$ cat src/rtl/alu_result_stage.sv
// alu_result_stage
// Registered result stage behind the ALU. It captures the result fields
// (z, equal, zero, overflow), the funct code and the destination register
// tag into a 2-entry in-order skid buffer with a valid/ready handshake on
// both sides. It also keeps a saturating count of ADD/SUB overflows.
//
// Optional feature (macro ALU_OVF_TRAP_EN): a counted overflow push sets a
// sticky trap that blocks further pushes until trap_clr is asserted.
// Without the macro, trap is tied low and trap_clr is ignored.
//
// Ports:
//   clk, rst                    clock, synchronous active-high reset
//   in_valid / in_ready         upstream handshake
//   in_z, in_equal, in_zero,    ALU result fields, funct code, rd tag
//   in_overflow, in_funct, in_rd
//   out_valid / out_ready       downstream handshake
//   out_z ... out_rd            head entry (hold last value when empty)
//   ovf_count                   saturating count of accepted ADD/SUB overflows
//   trap, trap_clr              sticky overflow trap and its clear

`ifndef ALU_FUNCT_WIDTH
`define ALU_FUNCT_WIDTH 4
`endif
`ifndef ALU_FUNCT_ADD
`define ALU_FUNCT_ADD 4'd0
`endif
`ifndef ALU_FUNCT_SUB
`define ALU_FUNCT_SUB 4'd1
`endif

module alu_result_stage #(
    parameter int N       = 32,
    parameter int FUNCT_W = `ALU_FUNCT_WIDTH,
    parameter int RD_W    = 5
) (
    input  logic               clk,
    input  logic               rst,
    input  logic               in_valid,
    output logic               in_ready,
    input  logic [N-1:0]       in_z,
    input  logic               in_equal,
    input  logic               in_zero,
    input  logic               in_overflow,
    input  logic [FUNCT_W-1:0] in_funct,
    input  logic [RD_W-1:0]    in_rd,
    output logic               out_valid,
    input  logic               out_ready,
    output logic [N-1:0]       out_z,
    output logic               out_equal,
    output logic               out_zero,
    output logic               out_overflow,
    output logic [FUNCT_W-1:0] out_funct,
    output logic [RD_W-1:0]    out_rd,
    output logic [7:0]         ovf_count,
    output logic               trap,
    input  logic               trap_clr
);

    // Entry layout: {z, equal, zero, overflow, funct, rd}
    localparam int E_W = N + 3 + FUNCT_W + RD_W;

    logic [E_W-1:0] head_r;
    logic [E_W-1:0] tail_r;
    logic [E_W-1:0] in_entry_s;
    logic [1:0]     count_r;
    logic [7:0]     ovf_count_r;
    logic           trap_s;
    logic           push_s;
    logic           pop_s;
    logic           counted_ovf_s;

    // Ready depends only on registered occupancy and trap state.
    assign in_ready  = (count_r != 2'd2) && !trap_s;
    assign out_valid = (count_r != 2'd0);
    assign push_s    = in_valid && in_ready;
    assign pop_s     = out_valid && out_ready;

    assign counted_ovf_s = push_s && in_overflow &&
                           ((in_funct == FUNCT_W'(`ALU_FUNCT_ADD)) ||
                            (in_funct == FUNCT_W'(`ALU_FUNCT_SUB)));

    // Build the entry to store; writes to x0 read back as zero.
    always_comb begin
        in_entry_s = {E_W{1'b0}};
        if (in_rd == {RD_W{1'b0}}) begin
            in_entry_s = {{N{1'b0}}, in_equal, 1'b1, in_overflow, in_funct, in_rd};
        end else begin
            in_entry_s = {in_z, in_equal, in_zero, in_overflow, in_funct, in_rd};
        end
    end

    // Two-slot shift buffer: head_r is always the oldest entry, and it keeps
    // its contents after the last pop so out_* hold their last value.
    always_ff @(posedge clk) begin
        if (rst) begin
            count_r <= 2'd0;
            head_r  <= {E_W{1'b0}};
            tail_r  <= {E_W{1'b0}};
        end else begin
            case ({push_s, pop_s})
                2'b10: begin
                    if (count_r == 2'd0) begin
                        head_r <= in_entry_s;
                    end else begin
                        tail_r <= in_entry_s;
                    end
                    count_r <= count_r + 2'd1;
                end
                2'b01: begin
                    if (count_r == 2'd2) begin
                        head_r <= tail_r;
                    end
                    count_r <= count_r - 2'd1;
                end
                2'b11: begin
                    // Only reachable at count 1 (full blocks push).
                    if (count_r == 2'd1) begin
                        head_r <= in_entry_s;
                    end else begin
                        head_r <= tail_r;
                        tail_r <= in_entry_s;
                    end
                end
                default: begin
                    count_r <= count_r;
                end
            endcase
        end
    end

    // Saturating overflow counter for ADD/SUB pushes.
    always_ff @(posedge clk) begin
        if (rst) begin
            ovf_count_r <= 8'd0;
        end else if (counted_ovf_s && (ovf_count_r != 8'hFF)) begin
            ovf_count_r <= ovf_count_r + 8'd1;
        end
    end

`ifdef ALU_OVF_TRAP_EN
    logic trap_r;

    // Sticky trap; a clear wins, and no push can land while trapped anyway.
    always_ff @(posedge clk) begin
        if (rst) begin
            trap_r <= 1'b0;
        end else if (trap_clr) begin
            trap_r <= 1'b0;
        end else if (counted_ovf_s) begin
            trap_r <= 1'b1;
        end
    end

    assign trap_s = trap_r;
`else
    logic trap_clr_unused_s;

    assign trap_clr_unused_s = trap_clr;
    assign trap_s            = 1'b0;
`endif

    assign trap         = trap_s;
    assign ovf_count    = ovf_count_r;
    assign out_z        = head_r[E_W-1 -: N];
    assign out_equal    = head_r[FUNCT_W + RD_W + 2];
    assign out_zero     = head_r[FUNCT_W + RD_W + 1];
    assign out_overflow = head_r[FUNCT_W + RD_W];
    assign out_funct    = head_r[RD_W +: FUNCT_W];
    assign out_rd       = head_r[RD_W-1:0];

endmodule
$ cat config.mk
export PLATFORM = asap7
export DESIGN_NAME = alu_result_stage
export DESIGN_NICKNAME = d
export VERILOG_FILES = /design/src/rtl/alu_result_stage.sv
export SDC_FILE = /design/constraint.sdc
export NUM_CORES = 1
export LEC_CHECK = 0
export BUFFER_PORTS_ARGS = -buffer_cell BUFx2_ASAP7_75t_R
export CAP_MARGIN = 15
export CORE_UTILIZATION = 55
export CORNER = BC
export CTS_CLUSTER_SIZE = 12
export DETAILED_ROUTE_END_ITERATION = 10
export GPL_TIMING_DRIVEN = 0
export PLACE_DENSITY = 0.8
export SLEW_MARGIN = 5
export SYNTH_ARGS = -nofsm -noshare
export SYNTH_HDL_FRONTEND = slang
export SYNTH_SLANG_ARGS = --single-unit
$ cat constraint.sdc
# times in ps, capacitances in fF
create_clock -name clk -period 230 [get_ports clk]
set_clock_uncertainty 15 [all_clocks]
set_input_delay 46 -clock clk [delete_from_list [all_inputs] [get_ports clk]]
set_output_delay 46 -clock clk [all_outputs]
set_load 10 [all_outputs]
Yosys cells after proc, flatten, opt, wreduce, memory -nomap -nowiden
Cells that the tools add are included.
{"block": "classes", "n_addsub": 3, "multipliers": 0, "div": 0, "order_cmp": 0, "eq_ne": 12, "n_shift": 0, "n_mux": 9, "bitwise": 0, "n_reduce_logical": 15}
{"operator": "$mux 44", "count": 6}
{"operator": "$pmux 44 s3", "count": 1}
{"operator": "$pmux 44 s2", "count": 1}
{"operator": "$ne 2x2->1 const B", "count": 5}
{"operator": "$add 8x1->8 const B", "count": 1}
{"operator": "$ne 8x8->1 const B", "count": 1}
{"operator": "$eq 2x2->1 const B", "count": 3}
{"operator": "$reduce_and 3->1", "count": 2}
{"operator": "$reduce_bool 2->1", "count": 3}
{"operator": "$logic_and 1x1->1", "count": 5}
{"operator": "$logic_not 5->1", "count": 1}
{"operator": "$eq 2x1->1 const B", "count": 2}
{"operator": "$eq 4x1->1 const B", "count": 1}
{"operator": "$logic_not 4->1", "count": 1}
{"operator": "$pmux 2 s2", "count": 1}
{"operator": "$reduce_bool 3->1", "count": 1}
{"operator": "$add 2x1->2 const B", "count": 1}
{"operator": "$logic_not 2->1", "count": 1}
{"operator": "$sub 2x1->2 const B", "count": 1}
{"operator": "$logic_or 1x1->1", "count": 1}
{"block": "totals", "ff_bits": 98, "latch_bits": 0, "ramBits": 0, "rom_bits": 0, "inputBits": 49, "output_inout_bits": 55, "elab_cells": 43, "mem_count": 0}

Logic depth before layout (Yosys ltp)
{"block": "logic_depth", "word_depth": 5, "ltp_mapped": 8, "depth_no_buf": 5}

Least setup slack after synthesis
No wires, ideal clock.
{"block": "synth_path", "path_type": "register to register", "start": "reg count_r[1]", "end": "reg ovf_count_r[2] (netlist: ovf_count[2])", "setup_time_ps": 15.0, "arrival_ps": 172.1, "required_time_ps": 200.0, "setup_slack_ps": 27.8, "path_stages_with_launch": 7, "n_path_buf": 1, "synth_period_minus_slack_ps": 202.2, "path_cell_list": "DFFHQNx1 -> BUFx6f -> INVx2 -> NAND2x1 -> AND5x1 -> XNOR2x2 -> AND2x2"}
{"block": "synth_via", "elab_chain_len": 5}
{"element": "start, declared", "line_no": "65", "rtl": "logic [1:0] count_r;"}
{"element": "start signal, assigned", "line_no": "107", "rtl": "count_r <= count_r + 2'd1;"}
{"element": "start signal, assigned", "line_no": "113", "rtl": "count_r <= count_r - 2'd1;"}
{"element": "start signal, assigned", "line_no": "125", "rtl": "count_r <= count_r;"}
{"element": "$ne 2x2->1", "line_no": "73", "rtl": "assign in_ready = (count_r != 2'd2) && !trap_s;"}
{"element": "named net in_ready", "line_no": "39", "rtl": "output logic in_ready,"}
{"element": "$logic_and 1x1->1", "line_no": "75", "rtl": "assign push_s = in_valid && in_ready;"}
{"element": "$logic_and 1x1->1 (2 in series)", "line_no": "78", "rtl": "assign counted_ovf_s = push_s && in_overflow &&"}
{"element": "$logic_and 1x1->1", "line_no": "135", "rtl": "end else if (counted_ovf_s && (ovf_count_r != 8'hFF)) begin"}
{"element": "end signal, assigned", "line_no": "136", "rtl": "ovf_count_r <= ovf_count_r + 8'd1;"}
{"element": "end, declared", "line_no": "66", "rtl": "logic [7:0] ovf_count_r;"}
The timed path passes the listed nets, and every way through them passes these cells.
A chain may end at the register's enable or synchronous reset.

Worst setup path after layout
{"block": "layout_path", "start": "reg count_r[1]", "end": "out in_ready"}
{"block": "layout_via", "elab_chain_len": 1}
{"element": "$ne 2x2->1", "line_no": "73"}
{"element": "end, declared", "line_no": "39"}
Every way passes these cells.

==> metrics.yaml <==
status: "complete, no violations"
crit_path_max_fanout: 6
h-tree-depth: 3
timing.rr.start: "count_r[1]$_SDFFE_PP0P_"
setup_viol: 0
synthSimpleGateAreaFrac: 0.295
worst_slew_pin_slew_ps: 72.8
clk_pin_slew_ps: 20
cellLeakagePower_nw: 52.6
ys_warn_count: 1
num_vias: 5275
place.gp.congestion: 0.550
slew_violations: 0
irDropWorstVdd_mv: 11.4
synthToLayoutAreaGrowth_pct: 17.0
rows: 41
hold_class: "in -> reg"
diodes: 0
finalCritPeriodShare: 0.959
core_region_area_um2: 124
synth.area.top_cells: "DFFHQNx1 41%, OA211x2 9.4%, AND3x1 8.6%"
path_cells: "BUFx6f -> INVx2 -> NAND2x1 -> BUFx2"
antenna_left: 0
final_cell_mix: "132 x BUFx2, 98 x DFFHQNx1, 68 x AND3x1"
power_density_nw_per_um2: 18700
synth-compound-area-share: 0.177
synth_comb_area_leader: "simple AND/OR/NAND/NOR gates"
startpoint: "count_r[1]$_SDFFE_PP0P_"
routed_wl_um: 1450
ff2ff_path_depth: 7
async_flop_share: 0
required_ps: 169
die_area_um2: 175
hpwl_um: 1060
numPortBuffers: 98
hold_violations: 0
ys.flop_type: "DFFHQNx1"
cts.sinks: 98
clock_path_buffers: 2
max_freq_mhz: 4530
grt_overflow: 0
clk_latency_ps: 49
synth_fa_ha_area_frac: 0
ys_types: 32
start_util: 0.561
path_depth: 4
wl_per_cell_um: 1.91
worstHoldStart: "in_rd[0]"
period_minus_slack_ps: 221
yosys.area.top_type: "DFFHQNx1"
holdPathEnd: "tail_r[0]$_SDFFE_PP0P_"
grt_max_degree: 15
io_pins: 104
reg2reg_setup_slack_ps: 20
syn_avg_cell_area_um2: 0.125
synth_xor_xnor_area_share: 0.00462
cp-end-kind: "primary output"
grt_pass1_wl_um: 2250
synth_area_um2: 69.4
first_global_vias: 4981
die_y_um: 13.2
cts-root-buf: "BUFx4"
worstPathArrival_ps: 160
rsz0062_at_grt: "no"
vias_per_cell: 6.95
ys_seq_area_frac: 0.412
drt-initial-drc-count: 99
place_ws_ps: 3.50
slew_headroom: 0.773
tns_ps: 0
finalPower_mw: 1.52
postSynthCellCount: 557
syn-num-nets: 606
slowest_stage: "DFFHQNx1"
grt_util_all_layers: 0.0990
path_buf_inv: 3
start_kind: "flop"
critical_path_class: "reg -> out"
ys_seq_elements: 98
first_pass_iters: 4
drv_cap: 0
drive_gt1_frac: 0.386
layout_commonest_cell: "BUFx2"
timing.final.ws_setup_ps: 9.49
cts.repair.resized: 0
synth_top_area_frac: 0.412
post-route-drc-count: 0
numCtsBuffers: 9
crit_family: "buffers and inverters"
die_w_um: 13.2
fin_nets: 723
slowest_delay_ps: 41
cts_tree: "done"
r2r-end: "head_r[12]$_SDFFE_PP0P_"
holdPathStages: 2
## worst max path at each step
stage	slack, ps	endpoint
2_1_floorplan	28	ovf_count[2]$_SDFFE_PP0P_
3_3_place_gp	5	head_r[33]$_SDFFE_PP0P_
3_5_place_dp	3	head_r[32]$_SDFFE_PP0P_
4_1_cts	8	in_ready
5_1_grt	2	in_ready
6_report	9	in_ready
## area by class of cell
class	count	area, um2
buffer	50	5.02
clock buffer	13	1.62
clock inverter	1	0.0729
fill	685	42.5
inverter	61	2.68
multi-input combinational	347	33.1
sequential	98	28.6
tap	82	2.39
tie	1	0.0437
timing repair buffer	106	7.73
## synth_stat cells, types with 2 or more instances
cell and number:
AND2x2 16, AND3x1 68, AO21x1 36, AOI21x1 2, BUFx2 26, BUFx3 6
BUFx6f 17, DFFHQNx1 98, INVx1 60, NAND2x1 58, NOR2x1 36, OA211x2 56
OA21x2 12, OAI21x1 4, OR3x1 40, OR4x1 5, XNOR2x2 2
## timing repair
action,in CTS,in global routing
setup buffers,0,0
hold buffers,3,5
hold endpoints to repair,3,5
setup endpoints to repair,0,0
## stage by stage
| stage | hold WS [ps] | std cells | utilization | area, um2 |
|---|---|---|---|---|
| 6_report | 3.52 | 759 | 0.657 | 81.2 |
| 5_1_grt | 0.0197 | 759 | 0.657 | 81.2 |
| 4_1_cts | 0.341 | 754 | 0.654 | 80.9 |
| 3_5_place_dp | 27.5 | 737 | 0.638 | 79.0 |
| 3_3_place_gp | 27.3 | 737 | 0.638 | 79.0 |
| 2_1_floorplan | 25.9 | 557 | - | 69.4 |
## metal layers
layer  GRT usage  vias up  wire [um]
M3         0.187      337        660
M1             -     2097          -
M6             0        0          0
M7             0        -          0
M5        0.0510        0         90
M2         0.220     2763        555
M4        0.0308       78        144
## registers in the layout, indices dropped and copies added (netlist names)
name and count:
head_r 44, count_r 2, ovf_count 8, tail_r 44
## power by group
part	switching (mW)	internal (mW)
logic	0.244	0.167
registers	0.0213	0.702
clock network	0.210	0.175
## cell families (layout without fill, tap and decap cells)
logic type	after synthesis	count (layout)
other	1	1
buffers and inverters	111	231
and+or+nand+nor	230	230
xor gates and xnor gates	2	2
DFF	98	98
AOI/OAI and AO/OA	115	115
Power figures use the tool's default switching activity.
